`config.mk`:
```
export PLATFORM = asap7
export DESIGN_NAME = tx_comp_frame_inserter_flat
export DESIGN_NICKNAME = d
export VERILOG_FILES = /design/src/rtl/tx_comp_frame_inserter_if.sv /design/src/rtl/tx_comp_frame_inserter.sv /design/src/flat_wrapper.sv
export SDC_FILE = /design/constraint.sdc
export NUM_CORES = 1
export LEC_CHECK = 0
export ABC_AREA = 1
export ABC_CLOCK_PERIOD_IN_PS = 540
export BUFFER_PORTS_ARGS = -buffer_cell BUFx2_ASAP7_75t_R
export CORE_MARGIN = 1
export CORE_UTILIZATION = 64
export CORNER = BC
export CTS_BUF_LIST = BUFx4_ASAP7_75t_R BUFx8_ASAP7_75t_R BUFx16f_ASAP7_75t_R
export DETAILED_ROUTE_END_ITERATION = 12
export GPL_TIMING_DRIVEN = 1
export PLACE_DENSITY_LB_ADDON = 0.2
export SKIP_LAST_GASP = 1
export SLEW_MARGIN = 20
export SYNTH_ARGS = -nofsm -noshare
export SYNTH_HDL_FRONTEND = slang
export SYNTH_SLANG_ARGS = --single-unit
export TNS_END_PERCENT = 50
```
`constraint.sdc`:
```
# times in ps, capacitances in fF
create_clock -name clk -period 540 [get_ports clk]
set_input_delay 54 -clock clk [delete_from_list [all_inputs] [get_ports clk]]
set_output_delay 54 -clock clk [all_outputs]
set_load 1 [all_outputs]
```
`src/rtl/tx_comp_frame_inserter_if.sv`:
```
// tx_comp_frame_inserter_if: frame-stream bundle around the compensation
// frame inserter. 'master' is the inserter itself (accepts user frames on s_*,
// sources the outgoing stream on m_*); 'slave' is the surrounding logic.
interface tx_comp_frame_inserter_if #(
    parameter int DATA_WIDTH = 64
);
    logic [DATA_WIDTH-1:0] s_data;
    logic                  s_vld;
    logic                  s_rdy;
    logic [DATA_WIDTH-1:0] m_data;
    logic                  m_vld;
    logic                  m_rdy;
    logic                  m_is_comp;

    modport master (
        input  s_data, s_vld, m_rdy,
        output s_rdy, m_data, m_vld, m_is_comp
    );

    modport slave (
        output s_data, s_vld, m_rdy,
        input  s_rdy, m_data, m_vld, m_is_comp
    );
endinterface

```
`src/rtl/tx_comp_frame_inserter.sv`:
```
// tx_comp_frame_inserter: inserts one clock-compensation (idle) frame into the
// TX frame stream for every cycle 'compensate' is sampled high. User frames wait
// in a 2-entry skid buffer while compensation frames own the output slot; after
// MAX_CONSEC back-to-back compensation frames one waiting user frame is let through.
// Optional feature macro: COMP_STATS_EN (builds the comp_inserted transfer counter;
// otherwise comp_inserted is tied to zero).
module tx_comp_frame_inserter #(
    parameter int                    DATA_WIDTH   = 64,
    parameter logic [DATA_WIDTH-1:0] COMP_PATTERN = 64'h1E00_0000_0000_0000,
    parameter int                    PEND_WIDTH   = 5,
    parameter int                    MAX_CONSEC   = 4
) (
    input  logic                     clk,
    input  logic                     rst_n,
    input  logic                     compensate,
    tx_comp_frame_inserter_if.master bus,
    output logic [PEND_WIDTH-1:0]    comp_pending,
    output logic                     comp_overflow,
    output logic [15:0]              comp_inserted
);
    typedef enum logic {COMP_OK, DATA_TURN} arb_state_t;

    localparam logic [3:0]            MAX_C    = 4'(MAX_CONSEC);
    localparam logic [PEND_WIDTH-1:0] PEND_MAX = '1;

    arb_state_t            state;
    logic [3:0]            consec;
    logic [3:0]            consec_inc;
    logic [DATA_WIDTH-1:0] skid_q [2];
    logic [DATA_WIDTH-1:0] skid_n [2];
    logic [1:0]            cnt_q;
    logic [1:0]            cnt_n;
    logic                  slot_open;
    logic                  skid_nonempty;
    logic                  pend_nz;
    logic                  push;
    logic                  load_comp;
    logic                  load_data;

    // Slot arbitration: decide what (if anything) enters the output register.
    always_comb begin
        slot_open     = ~bus.m_vld | bus.m_rdy;
        skid_nonempty = (cnt_q != 2'd0);
        pend_nz       = (comp_pending != '0);
        push          = bus.s_vld & bus.s_rdy;
        // A waiting user frame wins when it is owed a turn or nothing is pending.
        load_data     = slot_open & skid_nonempty & ((state == DATA_TURN) | ~pend_nz);
        load_comp     = slot_open & pend_nz & ~((state == DATA_TURN) & skid_nonempty);
        // Leaving DATA_TURN with an empty skid starts a fresh compensation run.
        if (state == DATA_TURN) begin
            consec_inc = 4'd1;
        end else if (consec == 4'hF) begin
            consec_inc = consec;
        end else begin
            consec_inc = consec + 4'd1;
        end
    end

    // Skid buffer next state: pop the head into the output, then append the new frame.
    // NOTE: combinational blocks use blocking '=' so later lines see earlier results;
    // every output gets its default first, which is what keeps this block latch-free.
    always_comb begin
        skid_n = skid_q;
        cnt_n  = cnt_q;
        if (load_data) begin
            skid_n[0] = skid_q[1];
            cnt_n     = cnt_q - 2'd1;
        end
        if (push) begin
            skid_n[cnt_n[0]] = bus.s_data;
            cnt_n            = cnt_n + 2'd1;
        end
    end

    // Skid storage and registered ready (ready = room left after this cycle's moves).
    // NOTE: sequential blocks use non-blocking '<=' so all flops update from pre-edge values.
    always_ff @(posedge clk or negedge rst_n) begin
        if (!rst_n) begin
            // NOTE: the two skid entries are reset along with everything else; at this
            // depth it is cheap, and it keeps stale payload from ever reaching m_data.
            skid_q[0] <= '0;
            skid_q[1] <= '0;
            cnt_q     <= 2'd0;
            bus.s_rdy <= 1'b0;
        end else begin
            skid_q    <= skid_n;
            cnt_q     <= cnt_n;
            bus.s_rdy <= (cnt_n != 2'd2);
        end
    end

    // Arbitration FSM with registered output frame, valid and comp flag.
    always_ff @(posedge clk or negedge rst_n) begin
        if (!rst_n) begin
            state         <= COMP_OK;
            consec        <= 4'd0;
            bus.m_data    <= '0;
            bus.m_vld     <= 1'b0;
            bus.m_is_comp <= 1'b0;
        end else if (slot_open) begin
            if (load_comp) begin
                bus.m_data    <= COMP_PATTERN;
                bus.m_vld     <= 1'b1;
                bus.m_is_comp <= 1'b1;
                consec        <= consec_inc;
                state         <= (consec_inc >= MAX_C && skid_nonempty) ? DATA_TURN : COMP_OK;
            end else if (load_data) begin
                bus.m_data    <= skid_q[0];
                bus.m_vld     <= 1'b1;
                bus.m_is_comp <= 1'b0;
                consec        <= 4'd0;
                state         <= COMP_OK;
            end else begin
                bus.m_vld     <= 1'b0;
                bus.m_is_comp <= 1'b0;
                consec        <= 4'd0;
                state         <= COMP_OK;
            end
        end
    end

    // Pending-request counter: saturating, with a sticky overflow flag.
    always_ff @(posedge clk or negedge rst_n) begin
        if (!rst_n) begin
            comp_pending  <= '0;
            comp_overflow <= 1'b0;
        end else if (compensate && !load_comp) begin
            if (comp_pending == PEND_MAX) begin
                comp_overflow <= 1'b1;
            end else begin
                comp_pending <= comp_pending + 1'b1;
            end
        end else if (!compensate && load_comp) begin
            comp_pending <= comp_pending - 1'b1;
        end
    end

`ifdef COMP_STATS_EN
    // Count compensation frames accepted downstream; wraps at 16 bits.
    always_ff @(posedge clk or negedge rst_n) begin
        if (!rst_n) begin
            comp_inserted <= 16'd0;
        end else if (bus.m_vld && bus.m_rdy && bus.m_is_comp) begin
            comp_inserted <= comp_inserted + 16'd1;
        end
    end
`else
    assign comp_inserted = 16'd0;
`endif

endmodule
```
`src/flat_wrapper.sv`:
```
// flat-port wrapper written by rule: the top's interface ports become plain ports
module tx_comp_frame_inserter_flat 
#(
    parameter int                    DATA_WIDTH   = 64,
    parameter logic [DATA_WIDTH-1:0] COMP_PATTERN = 64'h1E00_0000_0000_0000,
    parameter int                    PEND_WIDTH   = 5,
    parameter int                    MAX_CONSEC   = 4
)
  (clk, rst_n, compensate, comp_pending, comp_overflow, comp_inserted, bus_s_data, bus_s_vld, bus_m_rdy, bus_s_rdy, bus_m_data, bus_m_vld, bus_m_is_comp);
  tx_comp_frame_inserter_if #(.DATA_WIDTH(DATA_WIDTH)) bus_i ();
  input  logic clk;
  input  logic rst_n;
  input  logic compensate;
  output logic [PEND_WIDTH-1:0] comp_pending;
  output logic comp_overflow;
  output logic [15:0] comp_inserted;
  input wire logic [$bits(bus_i.s_data)-1:0] bus_s_data;
  input wire logic [$bits(bus_i.s_vld)-1:0] bus_s_vld;
  input wire logic [$bits(bus_i.m_rdy)-1:0] bus_m_rdy;
  output wire logic [$bits(bus_i.s_rdy)-1:0] bus_s_rdy;
  output wire logic [$bits(bus_i.m_data)-1:0] bus_m_data;
  output wire logic [$bits(bus_i.m_vld)-1:0] bus_m_vld;
  output wire logic [$bits(bus_i.m_is_comp)-1:0] bus_m_is_comp;
  assign bus_i.s_data = bus_s_data;
  assign bus_i.s_vld = bus_s_vld;
  assign bus_i.m_rdy = bus_m_rdy;
  assign bus_s_rdy = bus_i.s_rdy;
  assign bus_m_data = bus_i.m_data;
  assign bus_m_vld = bus_i.m_vld;
  assign bus_m_is_comp = bus_i.m_is_comp;
  tx_comp_frame_inserter #(.DATA_WIDTH(DATA_WIDTH), .COMP_PATTERN(COMP_PATTERN), .PEND_WIDTH(PEND_WIDTH), .MAX_CONSEC(MAX_CONSEC)) u_core (.clk(clk), .rst_n(rst_n), .compensate(compensate), .bus(bus_i), .comp_pending(comp_pending), .comp_overflow(comp_overflow), .comp_inserted(comp_inserted));
endmodule
```
# After elaboration in Yosys (flattened, before gate mapping)
# Index checks and enable logic that the tools add are counted.
# totals
reg_bits	208
in_bits	69
output_inout_bits	89
elab_cells	68
# classes
add_sub_neg	5
magnitude_cmp	3
n_eq_ne	4
mux	20
bitwise	12
n_reduce_logical	13
# ops
op	n
64-bit two-way mux	4
128-bit bitwise mux	1
128-bit two-way mux	1
64-bit demux with 1-bit select	1
5-bit two-way mux	3
4-bit two-way mux	3
1-bit AND	6
2-bit AND reduction	3
2-bit nonzero test	3
5-bit by 1-bit adder with 5-bit output, second input constant	1
5-bit == test, second input constant	1
1-bit two-way mux	5
5-bit nonzero test	1
5-bit by 1-bit subtractor with 5-bit output, second input constant	1
4-bit by 1-bit adder with 4-bit output, second input constant	1
4-bit == test, second input constant	1
4-bit by 3-bit greater-or-equal comparator with 1-bit output, second input constant	1
1-bit logical AND	4
2-bit two-way mux	2
2-bit != test, second input constant	2
1-bit inverter	3
2-bit by 1-bit adder with 2-bit output, second input constant	1
2-bit greater-or-equal comparator, second input constant	1
1-bit zero test	2
other kinds (4)	5

# Depth between registers and ports, before layout
# Gate-level depths: netlist of run 1.
# logic_depth
ltp_word	12
depth_mapped	10
mapped_depth_nobuf	10

# Worst setup path before layout of run 1
# No wires, ideal clock.
# synth_path
path_kind	flip-flop to flip-flop
from	register u_core.comp_pending[1]
to	register u_core.comp_pending[3]
setup_ps	14.7
arrival_ps	222.8
required_ps	525.3
slack_ps	302.5
path_stages_with_launch	10
n_path_buf	0
period_less_slack_ps	237.5
cell_sequence	DFFASRHQNx1 -> NAND2x1 -> NOR2x1 -> NAND2x1 -> AOI21x1 -> FAx1 -> FAx1 -> XNOR2x2 -> NAND2x1 -> XOR2x2
# synth_between
elab_chain_cells	7
word_cells_on_any_way	15
cone_classes	2 x add/sub; 2 x eq/ne; 3 x mux; 2 x bitwise; 6 x reduce/logical
# synth_lines
element	line_no	text
from (decl)	tx_comp_frame_inserter.sv:17	output logic [PEND_WIDTH-1:0] comp_pending,
from (signal assigned)	tx_comp_frame_inserter.sv:131	comp_pending <= comp_pending + 1'b1;
from (signal assigned)	tx_comp_frame_inserter.sv:134	comp_pending <= comp_pending - 1'b1;
5-bit nonzero test	tx_comp_frame_inserter.sv:44	pend_nz = (comp_pending != '0);
1-bit AND (2 in a row)	tx_comp_frame_inserter.sv:48	load_comp = slot_open & pend_nz & ~((state == DATA_TURN) & skid_nonempty);
1-bit zero test	tx_comp_frame_inserter.sv:127	end else if (compensate && !load_comp) begin
1-bit logical AND	tx_comp_frame_inserter.sv:127	
2-bit != test (no source line) or 2-bit nonzero test (tied branches)	n/a	
2-bit AND reduction (no source line)	n/a	
# Several ways; a longest one is shown, not always the timed one. The select of a mux whose other input is x is not followed.
# A chain may end at the register's enable or synchronous reset.

# Worst setup path in the final report of run 1
# layout_path
from	register u_core.comp_pending[1]
to	register u_core.skid_q[86] (netlist bit)
# layout_between
elab_chain_cells	12
word_cells_on_any_way	14
cone_classes	2 x order compare; 6 x mux; 4 x bitwise; 2 x reduce/logical
# layout_lines
element	line_no	text
5-bit nonzero test *	tx_comp_frame_inserter.sv:44	
1-bit inverter *	tx_comp_frame_inserter.sv:47	load_data = slot_open & skid_nonempty & ((state == DATA_TURN) | ~pend_nz);
1-bit bitwise OR *	tx_comp_frame_inserter.sv:47	
1-bit AND *	tx_comp_frame_inserter.sv:47	
2-bit two-way mux	tx_comp_frame_inserter.sv:65	if (load_data) begin
1-bit inverter with 2-bit output (implied by the code)	tx_comp_frame_inserter.sv:70	skid_n[cnt_n[0]] = bus.s_data;
2-bit greater-or-equal comparator (implied by the code) or 2-bit by 1-bit < comparator with 1-bit output (tied branches)	tx_comp_frame_inserter.sv:70	
1-bit logical AND (implied by the code)	tx_comp_frame_inserter.sv:70	
64-bit two-way mux (implied by the code)	tx_comp_frame_inserter.sv:70	
64-bit demux with 1-bit select	tx_comp_frame_inserter.sv:70	
128-bit bitwise mux	tx_comp_frame_inserter.sv:70	
128-bit two-way mux *	tx_comp_frame_inserter.sv:69	if (push) begin
to (signal assigned)	tx_comp_frame_inserter.sv:86	skid_q <= skid_n;
to (decl)	tx_comp_frame_inserter.sv:29	logic [DATA_WIDTH-1:0] skid_q [2];
# Every way passes the cells marked *; elsewhere a longest branch is shown, timed or not.

==> results of run 1 <==
## per-layer routing
metal,wire length (um),track usage,vias to the layer above,share of wire
M3,1450,0.224,679,0.50
M7,0,0,-,0
M4,340,0.0244,119,0.12
M1,-,-,3775,-
M5,107,0.0253,0,0.037
M2,1010,0.268,5637,0.35
M6,0,0,0,0
## cell families after synthesis
kind of cell	count (synthesis)	synth area share
other cells	2	0.000539
compound gates	220	0.187
buf+inv	234	0.0930
fa+ha+maj	2	0.00251
flops	208	0.486
xor+xnor	5	0.00494
simple gates	359	0.227
## metrics by stage
stage | worst slack (ps) | utilization | hold slack [ps] | cell area (um^2)
finish | 201 | 0.761 | 6.76 | 189
global route | 202 | 0.761 | 2.80 | 189
CTS | 212 | 0.760 | 5.79 | 189
detailed placement | 216 | 0.719 | 39.1 | 179
global placement | 219 | 0.719 | 38.9 | 179
floorplan | 303 | - | 37.1 | 172
## sequential cells by signal (all words and copies together) (netlist names)
| register | flops |
|---|---|
| u_core.bus.m_data | 64 |
| u_core.bus.m_is_comp | 1 |
| u_core.comp_overflow | 1 |
| u_core.state | 1 |
| u_core.skid_q | 128 |
| u_core.bus.s_rdy | 1 |
| u_core.comp_pending | 5 |
| u_core.cnt_q | 2 |
| u_core.bus.m_vld | 1 |
| u_core.consec | 4 |
## worst paths after layout
check | slack (ps) | end | start | depth (start not counted)
max | 201 | u_core.skid_q[86] | u_core.comp_pending[1] | 7
min | 7 | u_core.bus.m_vld | rst_n | 2
max reg2reg | 201 | u_core.skid_q[86] | u_core.comp_pending[1] | 7
min reg2reg | 40 | u_core.bus.m_data[59] | u_core.skid_q[123] | 1
max in group asynchronous | 437 | u_core.bus.m_data[59] | rst_n | 3
min in group clk | 8 | u_core.skid_q[116] | bus_s_data[52] | 4
## worst register-to-register path, stage by stage (launching register included)
cell and delay [ps]:
DFFASRHQNx1 61, NAND3x1 27, OAI21x1 26, NAND2x2 38, OA21x2 69, BUFx6f 43, NAND2x1 46, NAND2x1 13
## cell usage after synthesis (3+ instances only)
cell,n
AND2x2,27
AND2x4,42
AND3x1,5
AO21x1,4
AO22x1,61
AO32x1,3
AOI211x1,65
AOI21x1,70
AOI22x1,4
BUFx12f,11
BUFx2,54
BUFx3,14
DFFASRHQNx1,208
INVx1,149
INVx2,3
NAND2x1,139
NAND3x1,3
NOR2x1,98
NOR2x2,43
OA21x2,3
OAI21x1,9
XOR2x2,3
## power groups by stage
stage	logic [W]	registers [W]	clock network, W
finish	0.00131	0.00106	0.000447
floorplan	0.00118	0.00105	0
detailed placement	0.00129	0.00107	0
CTS	0.00130	0.00106	0.000450
global placement	0.00127	0.00107	0
global route	0.00137	0.00108	0.000467
## cell usage in the layout (no fill, tap or decap), types with 4 or more instances in the layout
| cell type | Yosys | final |
|---|---|---|
| NOR2x2 | 43 | 43 |
| TIEHIx1 | 1 | 208 |
| BUFx2 | 54 | 205 |
| AND2x4 | 42 | 42 |
| INVx2 | 3 | 4 |
| INVx1 | 149 | 148 |
| TIELOx1 | 1 | 16 |
| AOI21x1 | 70 | 70 |
| BUFx8 | 0 | 22 |
| OAI21x1 | 9 | 9 |
| AOI22x1 | 4 | 4 |
| AND3x1 | 5 | 5 |
| BUFx3 | 14 | 9 |
| AOI211x1 | 65 | 65 |
| NOR2x1 | 98 | 98 |
| DFFASRHQNx1 | 208 | 208 |
| NAND2x1 | 139 | 138 |
| AND2x2 | 27 | 27 |
| AO22x1 | 61 | 61 |
| AO21x1 | 4 | 4 |
| BUFx4 | 0 | 17 |
## layout make-up
| type | instances | area [um^2] |
|---|---|---|
| fillers | 1274 | 59.3 |
| inverters | 153 | 6.78 |
| tie cells | 224 | 9.80 |
| repair buffers | 219 | 16.6 |
| clock buffers | 38 | 5.48 |
| well taps | 116 | 3.38 |
| multi-input cells | 586 | 68.4 |
| flip-flops and latches | 208 | 78.8 |
==> results.tsv, run 1 <==
stage	metric	value	unit
setup_path	crit path max fanout	36	
die	Starting Density	0.653	
setup_path	crit path buf inv count	1	
setup_path	Crit path max-delay family	compound AO/OA/AOI/OAI gates	
setup_path	critical-path cell list	NAND3x1 > OAI21x1 > NAND2x2 > OA21x2 > BUFx6f > NAND2x1 > NAND2x1	
grt	gr ovfl total	0	
routing	routed len/inst	1.88	um
grt	first-pass GRT wire length	4.72	mm
power_and_ir_drop	Sw Ratio	0.395	
status	run status	finished clean	
setup_path	Critical Path AT	394	ps
yosys	synthesized area per cell	0.158	um^2
cts	H-tree depth	1	
routing	drt initial violations	195	
sta	Worst Skew	5.28	ps
die	area of the core	249	um^2
power_and_ir_drop	Logic pwr share	0.463	
cts	cts hold-fix bufs	64	
power_and_ir_drop	Internal	0.00170	W
cts	Inserted Clock Buffers	24	
power_and_ir_drop	Seq pwr share	0.378	
die	die footprint	321	um^2
placement	HPWL Detailed	1.89	mm
grt	vias in the first global route	9647	
setup_path	Crit. End Element	register	
routing	detailed-route via count	10210	
sta	setup TNS	0	ps
die	Die Height	17.9	um
power_and_ir_drop	Worst VDD drop	5.18	mV
cts	CTS tree	done	
setup_path	most frequent CP cell	NAND2x1	
yosys	top cell type by total area after synthesis	DFFASRHQNx1	
die	# rows	58	
yosys	FF+latch count, synth	208	
yosys	area of the mapped netlist	162	um^2
cts	Clock Tree Root	BUFx4	
grt	total global-route track usage	0.110	
min_path	Hold Path Class	in -> async	
sta	Worst Tran Pin Value	177	ps
yosys	Post-Syn Instances	1030	
sta	max_slew headroom	0.446	
cells_and_area	Final Non-Filler Cells	1544	
routing	DR vias/cell	6.61	
sta	final hold violation count	0	
setup_path	Crit-path slowest cell	OA21x2	
power_and_ir_drop	Cell Pwr Density	14900	nW/um^2
routing	final WL	2.90	mm
placement	Inst Count DP	1440	
cts	clock sink total	208	
sta	crit path time final	339	ps
yosys	yosys warns	1	
cts	CTS resizes	0	
flow_run	max-cap violation count	0	
cts	Post-CTS Setup Bufs	0	
routing	router iterations before antenna repair	4	
setup_path	Slowest Stage Delay on Critical Path	68	ps
cts	clk slew on worst S/H paths	11	ps
cells_and_area	layout cell share with drive strength beyond 1	0.269	
grt	largest net degree at the start of global routing	95	
power_and_ir_drop	Sw Pwr	0.00111	W
yosys	Synth cell types	31	
die	chip width	17.9	um
power_and_ir_drop	Static Leak	89.7	nW
setup_path	WS Path Type	reg -> reg	
die	I/O pin cnt	158	
yosys	synth top area cells	DFFASRHQNx1 (49%), NAND2x1 (7.5%), AOI211x1 (7.0%)	
setup_path	CP required	595	ps
yosys	Seq/Total Area, Yosys	0.486	
sta	final worst path period share	0.627	
sta	f_max	2950	MHz
cts	Longest Clk Path Bufs	3	
setup_path	CP startpoint kind	register	
yosys	Main synth FF type	DFFASRHQNx1	
cells_and_area	Nets	1487	
sta	final setup violation count	0	
cells_and_area	Antenna Cells	0	
sta	RSZ-0062 raised after global routing	false	
power_and_ir_drop	Final Power	0.00282	W
power_and_ir_drop	clock share of power	0.159	
cts	Worst-Skew Late Latency	71	ps
placement	GPL Wtd Cong	0.531	
sta	Final Max Slew Viols	0	
yosys	Post-synth ARST share	1.00	
yosys	Synth top area share	0.486	
cells_and_area	P&R area growth vs syn	16.6	%
placement	IO Port Bufs	141	
routing	# DRC	0	
routing	post-route ant nets	0	
(Power assumes the default switching activity.)
==> run 2, diff against run 1 <==
--- a/config.mk
+++ b/config.mk
@@ -5,11 +5,11 @@
 export SDC_FILE = /design/constraint.sdc
 export NUM_CORES = 1
 export LEC_CHECK = 0
-export ABC_AREA = 1
-export ABC_CLOCK_PERIOD_IN_PS = 540
+export ABC_AREA = 0
+export ABC_CLOCK_PERIOD_IN_PS = 330
 export BUFFER_PORTS_ARGS = -buffer_cell BUFx2_ASAP7_75t_R
 export CORE_MARGIN = 1
-export CORE_UTILIZATION = 64
+export CORE_UTILIZATION = 58
 export CORNER = BC
 export CTS_BUF_LIST = BUFx4_ASAP7_75t_R BUFx8_ASAP7_75t_R BUFx16f_ASAP7_75t_R
 export DETAILED_ROUTE_END_ITERATION = 12
==> constraint.sdc (replaced) <==
# times in ps, capacitances in fF
create_clock -name clk -period 330 [get_ports clk]
set_input_delay 33 -clock clk [delete_from_list [all_inputs] [get_ports clk]]
set_output_delay 33 -clock clk [all_outputs]
set_load 1 [all_outputs]
==> run 2 against run 1 <==
Synthesized area down 10%; clock-buffer cell count up 1; clock skew shrank 0.12 ps; critical path depth up 2; combinational power up 40%; worst hold slack worse by 6.1 ps; largest power group is now sequential cells.
==> results.tsv, run 2 <==
stage	metric	value	unit	change
status	run status	finished clean		
yosys	FF+latch count, synth	208		unchanged
routing	routed len/inst	1.92	um	+2.2%
yosys	cell with the most instances after synthesis	DFFASRHQNx1		
sta	setup TNS	0	ps	unchanged
cells_and_area	P&R area growth vs syn	24.8	%	
setup_path	crit path max fanout	8		-78%
cts	Inserted Clock Buffers	24		unchanged
sta	final worst path period share	0.879		+0.252
setup_path	worst r2r path cells	9		+2
cells_and_area	Antenna Cells	0		unchanged
cells_and_area	Nets	1505		+1.2%
grt	total global-route track usage	0.112		+0.00203
routing	DR WL M3	1.54	mm	+6.5%
yosys	Post-Syn Instances	959		-6.9%
sta	Worst Tran Pin Value	204	ps	+26.4 ps
power_and_ir_drop	Static Leak	82.8	nW	-7.8%
cells_and_area	biggest regs	u_core.skid_q: 128 flops, u_core.bus.m_data: 64 flops, u_core.comp_pending: 5 flops		
routing	final WL	3.00	mm	+3.5%
flow_run	max-cap violation count	0		unchanged
placement	GPL Wtd Cong	0.558		+5.2%
sta	Final Max Slew Viols	0		unchanged
placement	Post-DP Area	165	um^2	-7.7%
yosys	top post-synthesis cells by count	DFFASRHQNx1 (208), INVx1 (148), BUFx2 (79), OA21x2 (70)		
cts	Clock Tree Root	BUFx4		
sta	worst hold slack	0.649	ps	-6.11 ps
sta	final hold violation count	0		unchanged
sta	crit path time final	290	ps	-48.6 ps
grt	first-pass GRT wire length	4.79	mm	+1.4%
cells_and_area	Fill cells	1255		-1.5%
sta	RSZ-0062 raised after global routing	false		
yosys	Main synth FF type	DFFASRHQNx1		
die	# rows	58		unchanged
die	Starting Density	0.588		-0.0647
die	die footprint	319	um^2	-0.82%
setup_path	Crit. End Element	register		
cells_and_area	commonest non-fill, non-tap cell in the layout	BUFx2		
die	Die Height	17.9	um	-0.41%
cells_and_area	number of flip-flops in the largest register	128		unchanged
cells_and_area	commonest cells after routing, fill and taps aside	BUFx2 (291), DFFASRHQNx1 (208), TIEHIx1 (208)		
yosys	Seq/Total Area, Yosys	0.541		+0.0552
power_and_ir_drop	Worst VDD drop	8.49	mV	+64%
cells_and_area	post-route cell area	182	um^2	-3.9%
placement	Inst Count DP	1373		-4.7%
die	I/O pin cnt	158		unchanged
sta	Worst Skew	5.15	ps	-0.124 ps
sta	f_max	3450	MHz	+17%
sta	max_slew headroom	0.363		-0.0826
yosys	Synth top area share	0.541		+0.0552
cts	CTS resizes	0		unchanged
min_path	Hold Path Class	in -> async		
placement	HPWL Detailed	1.86	mm	-1.7%
cts	cts hold-fix bufs	133		+110%
grt	gr ovfl total	0		unchanged
cells_and_area	Final Non-Filler Cells	1564		+1.3%
placement	IO Port Bufs	141		unchanged
cells_and_area	layout cell share with drive strength beyond 1	0.355		+0.0861
yosys	synthesized area per cell	0.152	um^2	-3.6%
cts	H-tree depth	1		unchanged
sta	final setup violation count	0		unchanged
setup_path	CP required	387	ps	-208 ps
cts	Longest Clk Path Bufs	3		unchanged
setup_path	WS Path Type	reg -> reg		
routing	M4 Wirelength	342	um	+0.59%
routing	drt initial violations	244		+25%
grt	largest net degree at the start of global routing	71		-25%
yosys	area of the mapped netlist	146	um^2	-10%
routing	# DRC	0		unchanged
cells_and_area	post-layout util	0.734		-0.0271
cts	CTS tree	done		
cells_and_area	Top reg by flops	u_core.skid_q		
routing	DR vias/cell	6.81		+3.0%
die	chip width	17.9	um	-0.41%
yosys	Synth cell types	32		+3.2%
yosys	Post-synth ARST share	1.00		unchanged
routing	M2 WL	1.01	mm	-0.30%
cts	Worst-Skew Late Latency	70	ps	about the same
setup_path	Critical Path AT	347	ps	-46 ps
die	area of the core	248	um^2	-0.34%
cts	clk slew on worst S/H paths	12	ps	about the same
yosys	yosys warns	1		unchanged
routing	post-route ant nets	0		unchanged
cts	clock sink total	208		unchanged
setup_path	CP startpoint kind	register		
cts	Post-CTS Setup Bufs	0		unchanged
grt	vias in the first global route	9772		+1.3%
routing	router iterations before antenna repair	4		unchanged
routing	detailed-route via count	10653		+4.3%
power_and_ir_drop	Cell Pwr Density	24800	nW/um^2	+66%
yosys	top cell type by total area after synthesis	DFFASRHQNx1		
yosys	synth top area cells	DFFASRHQNx1 (54%), OAI22x1 (6.3%), AOI21x1 (5.2%)		
## run 2: per-layer routing
metal  GRT usage  part of all wire  vias to the layer above
M2         0.264              0.33                     5859
M4        0.0246              0.11                      126
M1             -                 -                     3887
M6             0                 0                        0
M3         0.233              0.51                      779
M7             0                 0                        -
M5        0.0292             0.038                        2
## run 2: metrics by stage
stage               setup slack, ps  power [W]
floorplan                      55.5    0.00342
global placement               47.4    0.00366
detailed placement             42.6    0.00368
CTS                            41.3    0.00449
global route                   29.0    0.00465
finish                         40.0    0.00450
## run 2: final cells by class
cell class	count	area, um^2	area share
Sequential cell	208	78.8	0.433
Multi-Input combinational cell	513	53.4	0.294
Timing Repair Buffer	315	24.0	0.132
Tie cell	224	9.80	0.0539
Inverter	148	6.47	0.0356
Clock buffer	39	5.95	0.0327
Tap cell	116	3.38	0.0186
Clock inverter	1	0.0729	0.000401
## run 2: path summary, 6_finish.rpt
kind	slack [ps]	end	startpoint
min reg2reg	37	u_core.bus.m_data[59]	u_core.skid_q[123]
max	40	u_core.comp_pending[3]	u_core.comp_pending[3]
max reg2reg	40	u_core.comp_pending[3]	u_core.comp_pending[3]
max in group asynchronous	241	u_core.skid_q[46]	rst_n
min in group clk	3	u_core.skid_q[63]	bus_s_data[63]
min	0.6	u_core.skid_q[79]	rst_n
## run 2: report_power, final
group	switching, W	leakage (nW)	internal (W)
logic	0.000923	53.8	0.000908
clock network	0.000325	5.07	0.000455
registers	0.000363	23.9	0.00153
total	0.00161	82.8	0.00289
## run 2: logic make-up after synthesis
group | after synthesis | synth area share
AND/OR/NAND/NOR | 224 | 0.138
flip-flops | 208 | 0.541
XOR/XNOR | 5 | 0.00560
AO/OA/AOI/OAI | 282 | 0.219
other | 2 | 0.000600
buffers and inverters | 236 | 0.0925
adder cells (fa/ha/maj) | 2 | 0.00280
## run 2: worst max-delay path, cell delays in order, from the launching register on
cell and delay [ps]:
DFFASRHQNx1 53, AND5x2 36, OR3x1 28, NAND2x1 20, INVx1 18, FAx1 32
FAx1 25, AND2x2 20, AO32x1 22, XNOR2x2 21
==> run 3, diff against run 2 <==
--- a/config.mk
+++ b/config.mk
@@ -6,10 +6,10 @@
 export NUM_CORES = 1
 export LEC_CHECK = 0
 export ABC_AREA = 0
-export ABC_CLOCK_PERIOD_IN_PS = 330
+export ABC_CLOCK_PERIOD_IN_PS = 255
 export BUFFER_PORTS_ARGS = -buffer_cell BUFx2_ASAP7_75t_R
 export CORE_MARGIN = 1
-export CORE_UTILIZATION = 58
+export CORE_UTILIZATION = 45
 export CORNER = BC
 export CTS_BUF_LIST = BUFx4_ASAP7_75t_R BUFx8_ASAP7_75t_R BUFx16f_ASAP7_75t_R
 export DETAILED_ROUTE_END_ITERATION = 12
==> constraint.sdc (replaced) <==
# times in ps, capacitances in fF
create_clock -name clk -period 255 [get_ports clk]
set_input_delay 25.5 -clock clk [delete_from_list [all_inputs] [get_ports clk]]
set_output_delay 25.5 -clock clk [all_outputs]
set_load 1 [all_outputs]
==> run 3 against run 2 <==
The flow now finishes with violations (negative setup slack); via count grew 1.3%; non-clock buffer count grew 69; sequential power up 28%; setup slack got worse by 45 ps; clock power grew 26%; sequential share of layout area fell by 1.5 points; register-to-register slack got worse by 45 ps.
==> results.tsv, run 3 (synthesis gave the netlist of run 2 again) <==
stage	metric	value	unit	change
sta	final hold violation count	0		unchanged
power_and_ir_drop	Cell Pwr Density	31900	nW/um^2	+29%
cts	Worst-Skew Late Latency	72	ps	+2 ps
setup_path	CP startpoint kind	register		
placement	HPWL Detailed	1.93	mm	+3.5%
sta	Worst Tran Pin Value	168	ps	-35.7 ps
routing	DR vias/cell	6.55		-3.8%
sta	Worst Skew	6.18	ps	+1.03 ps
cells_and_area	commonest cells after routing, fill and taps aside	BUFx2 (336), DFFASRHQNx1 (208), TIEHIx1 (208)		
die	area of the core	319	um^2	+29%
setup_path	most frequent CP cell	BUFx3		
die	# rows	66		+14%
cts	CTS resizes	0		unchanged
setup_path	WS Path Type	reg -> reg		
routing	highest routed metal layer	M5		
routing	detailed-route via count	10788		+1.3%
cells_and_area	layout cell share with drive strength beyond 1	0.385		+0.0298
setup_path	critical-path cell list	BUFx3 > NAND2x1 > OA211x2 > XNOR2x2 > BUFx3 > BUFx6f > AND3x1 > BUFx2 > AO21x1		
sta	Final WS setup	-5.26	ps	-45.3 ps
grt	total global-route track usage	0.0943		-0.0176
placement	Inst Count DP	1406		+2.4%
setup_path	reg2reg setup slack	-5	ps	-45 ps
sta	f_max	3840	MHz	+11%
setup_path	Crit path max-delay family	buffers and inverters		
flow_run	max-cap violation count	0		unchanged
cts	clock sink total	208		unchanged
routing	final WL	3.14	mm	+4.4%
sta	crit path time final	260	ps	-29.7 ps
die	I/O pin cnt	158		unchanged
cells_and_area	Top reg by flops	u_core.skid_q		
setup_path	CP required	310	ps	-78 ps
grt	first-pass GRT wire length	5.08	mm	+5.9%
cts	H-tree depth	1		unchanged
routing	M2 WL	1.16	mm	+15%
cts	clk slew on worst S/H paths	12	ps	about the same
cts	Clock Tree Root	BUFx4		
power_and_ir_drop	Final Power	0.00601	W	+33%
grt	gr ovfl total	0		unchanged
die	Die Height	20	um	+12%
cts	CTS tree	done		
cells_and_area	Nets	1574		+4.6%
sta	max_slew headroom	0.474		+0.111
grt	vias in the first global route	10203		+4.4%
cells_and_area	P&R area growth vs syn	29.3	%	
cells_and_area	Final Non-Filler Cells	1647		+5.3%
routing	drt initial violations	289		+18%
routing	routed len/inst	1.90	um	-0.84%
cells_and_area	commonest non-fill, non-tap cell in the layout	BUFx2		
setup_path	crit path buf inv count	4		+3
setup_path	Crit. End Element	register		
status	run status	complete, but fails checks		
setup_path	crit path max fanout	59		+51
cells_and_area	number of flip-flops in the largest register	128		unchanged
sta	Final Max Slew Viols	0		unchanged
sta	RSZ-0062 raised after global routing	true		
placement	GPL Wtd Cong	0.544		-2.5%
cts	Longest Clk Path Bufs	3		unchanged
sta	final worst path period share	1.02		+0.142
power_and_ir_drop	Worst VDD drop	8.99	mV	+5.9%
grt	largest net degree at the start of global routing	71		unchanged
placement	IO Port Bufs	141		unchanged
sta	final setup violation count	12		+12
cts	Inserted Clock Buffers	24		unchanged
routing	# DRC	0		unchanged
die	Starting Density	0.456		-0.132
die	chip width	20	um	+12%
die	die footprint	400	um^2	+25%
routing	M4 Wirelength	319	um	-6.7%
routing	router iterations before antenna repair	4		unchanged
power_and_ir_drop	Static Leak	88.9	nW	+7.4%
cells_and_area	biggest regs	u_core.skid_q: 128 flops, u_core.bus.m_data: 64 flops, u_core.comp_pending: 5 flops		
min_path	Hold Path Class	in -> reg		
routing	DR WL M3	1.56	mm	+0.91%
status	failing checks	negative setup slack		
cells_and_area	Antenna Cells	0		unchanged
setup_path	Slowest Stage Delay on Critical Path	46	ps	-7 ps
setup_path	Critical Path AT	315	ps	-32 ps
routing	post-route ant nets	0		unchanged
setup_path	Crit-path slowest cell	DFFASRHQNx1		
[run 3: worst register-to-register path, stage delays in order (launching register included)]
cell	delay [ps]
DFFASRHQNx1	46
BUFx3	18
NAND2x1	7
OA211x2	31
XNOR2x2	33
BUFx3	18
BUFx6f	24
AND3x1	44
BUFx2	13
AO21x1	11
[run 3: path summary, 6_finish.rpt]
path / end / cells past startpoint / from
setup reg to reg: u_core.skid_q[84] / 9 / u_core.cnt_q[0]
setup / recovery: u_core.skid_q[84] / 9 / u_core.cnt_q[0]
hold reg to reg: u_core.bus.m_data[50] / 1 / u_core.skid_q[114]
max in group asynchronous: u_core.skid_q[122] / 5 / rst_n
min in group asynchronous: u_core.bus.m_data[10] / 5 / rst_n
hold / removal: u_core.skid_q[93] / 5 / bus_s_data[29]
[run 3: timing repair]
action,CTS,global route
endpoints found under the setup margin,0,73
endpoints found under the hold margin,176,3
setup buffers,0,6
hold buffers,193,3
[run 3: metrics by stage]
stage               hold slack, ps  worst slack (ps)   util  TNS (ps)  instance area [um^2]
global placement              37.6              8.45  0.525         0                   168
floorplan                     8.60             -11.9      -     -20.6                   156
finish                        3.87             -5.26  0.590     -33.7                   189
global route                0.0257             -6.42  0.590      -187                   189
CTS                          0.177              3.69  0.587         0                   188
detailed placement            38.3              4.64  0.525         0                   168
[run 3: per-layer routing]
layer | track usage | vias up
M7 | 0 | -
M6 | 0 | 0
M5 | 0.0224 | 0
M4 | 0.0224 | 123
M3 | 0.192 | 646
M2 | 0.225 | 5996
M1 | - | 4023
[run 3: report_power, final]
group / internal [W] / switching (W)
Combinational: 0.00135 / 0.00126
Sequential: 0.00198 / 0.000441
Clock: 0.000554 / 0.000425
Total: 0.00388 / 0.00213
[run 3: area by class of cell]
cell class,instances,area [um^2]
inverters,148,6.49
repair buffers,384,30.4
clock inverters,3,0.175
multi-input cells,513,53.5
fillers,1760,131
well taps,132,3.85
flip-flops and latches,208,78.8
clock buffers,35,5.54
tie cells,224,9.80
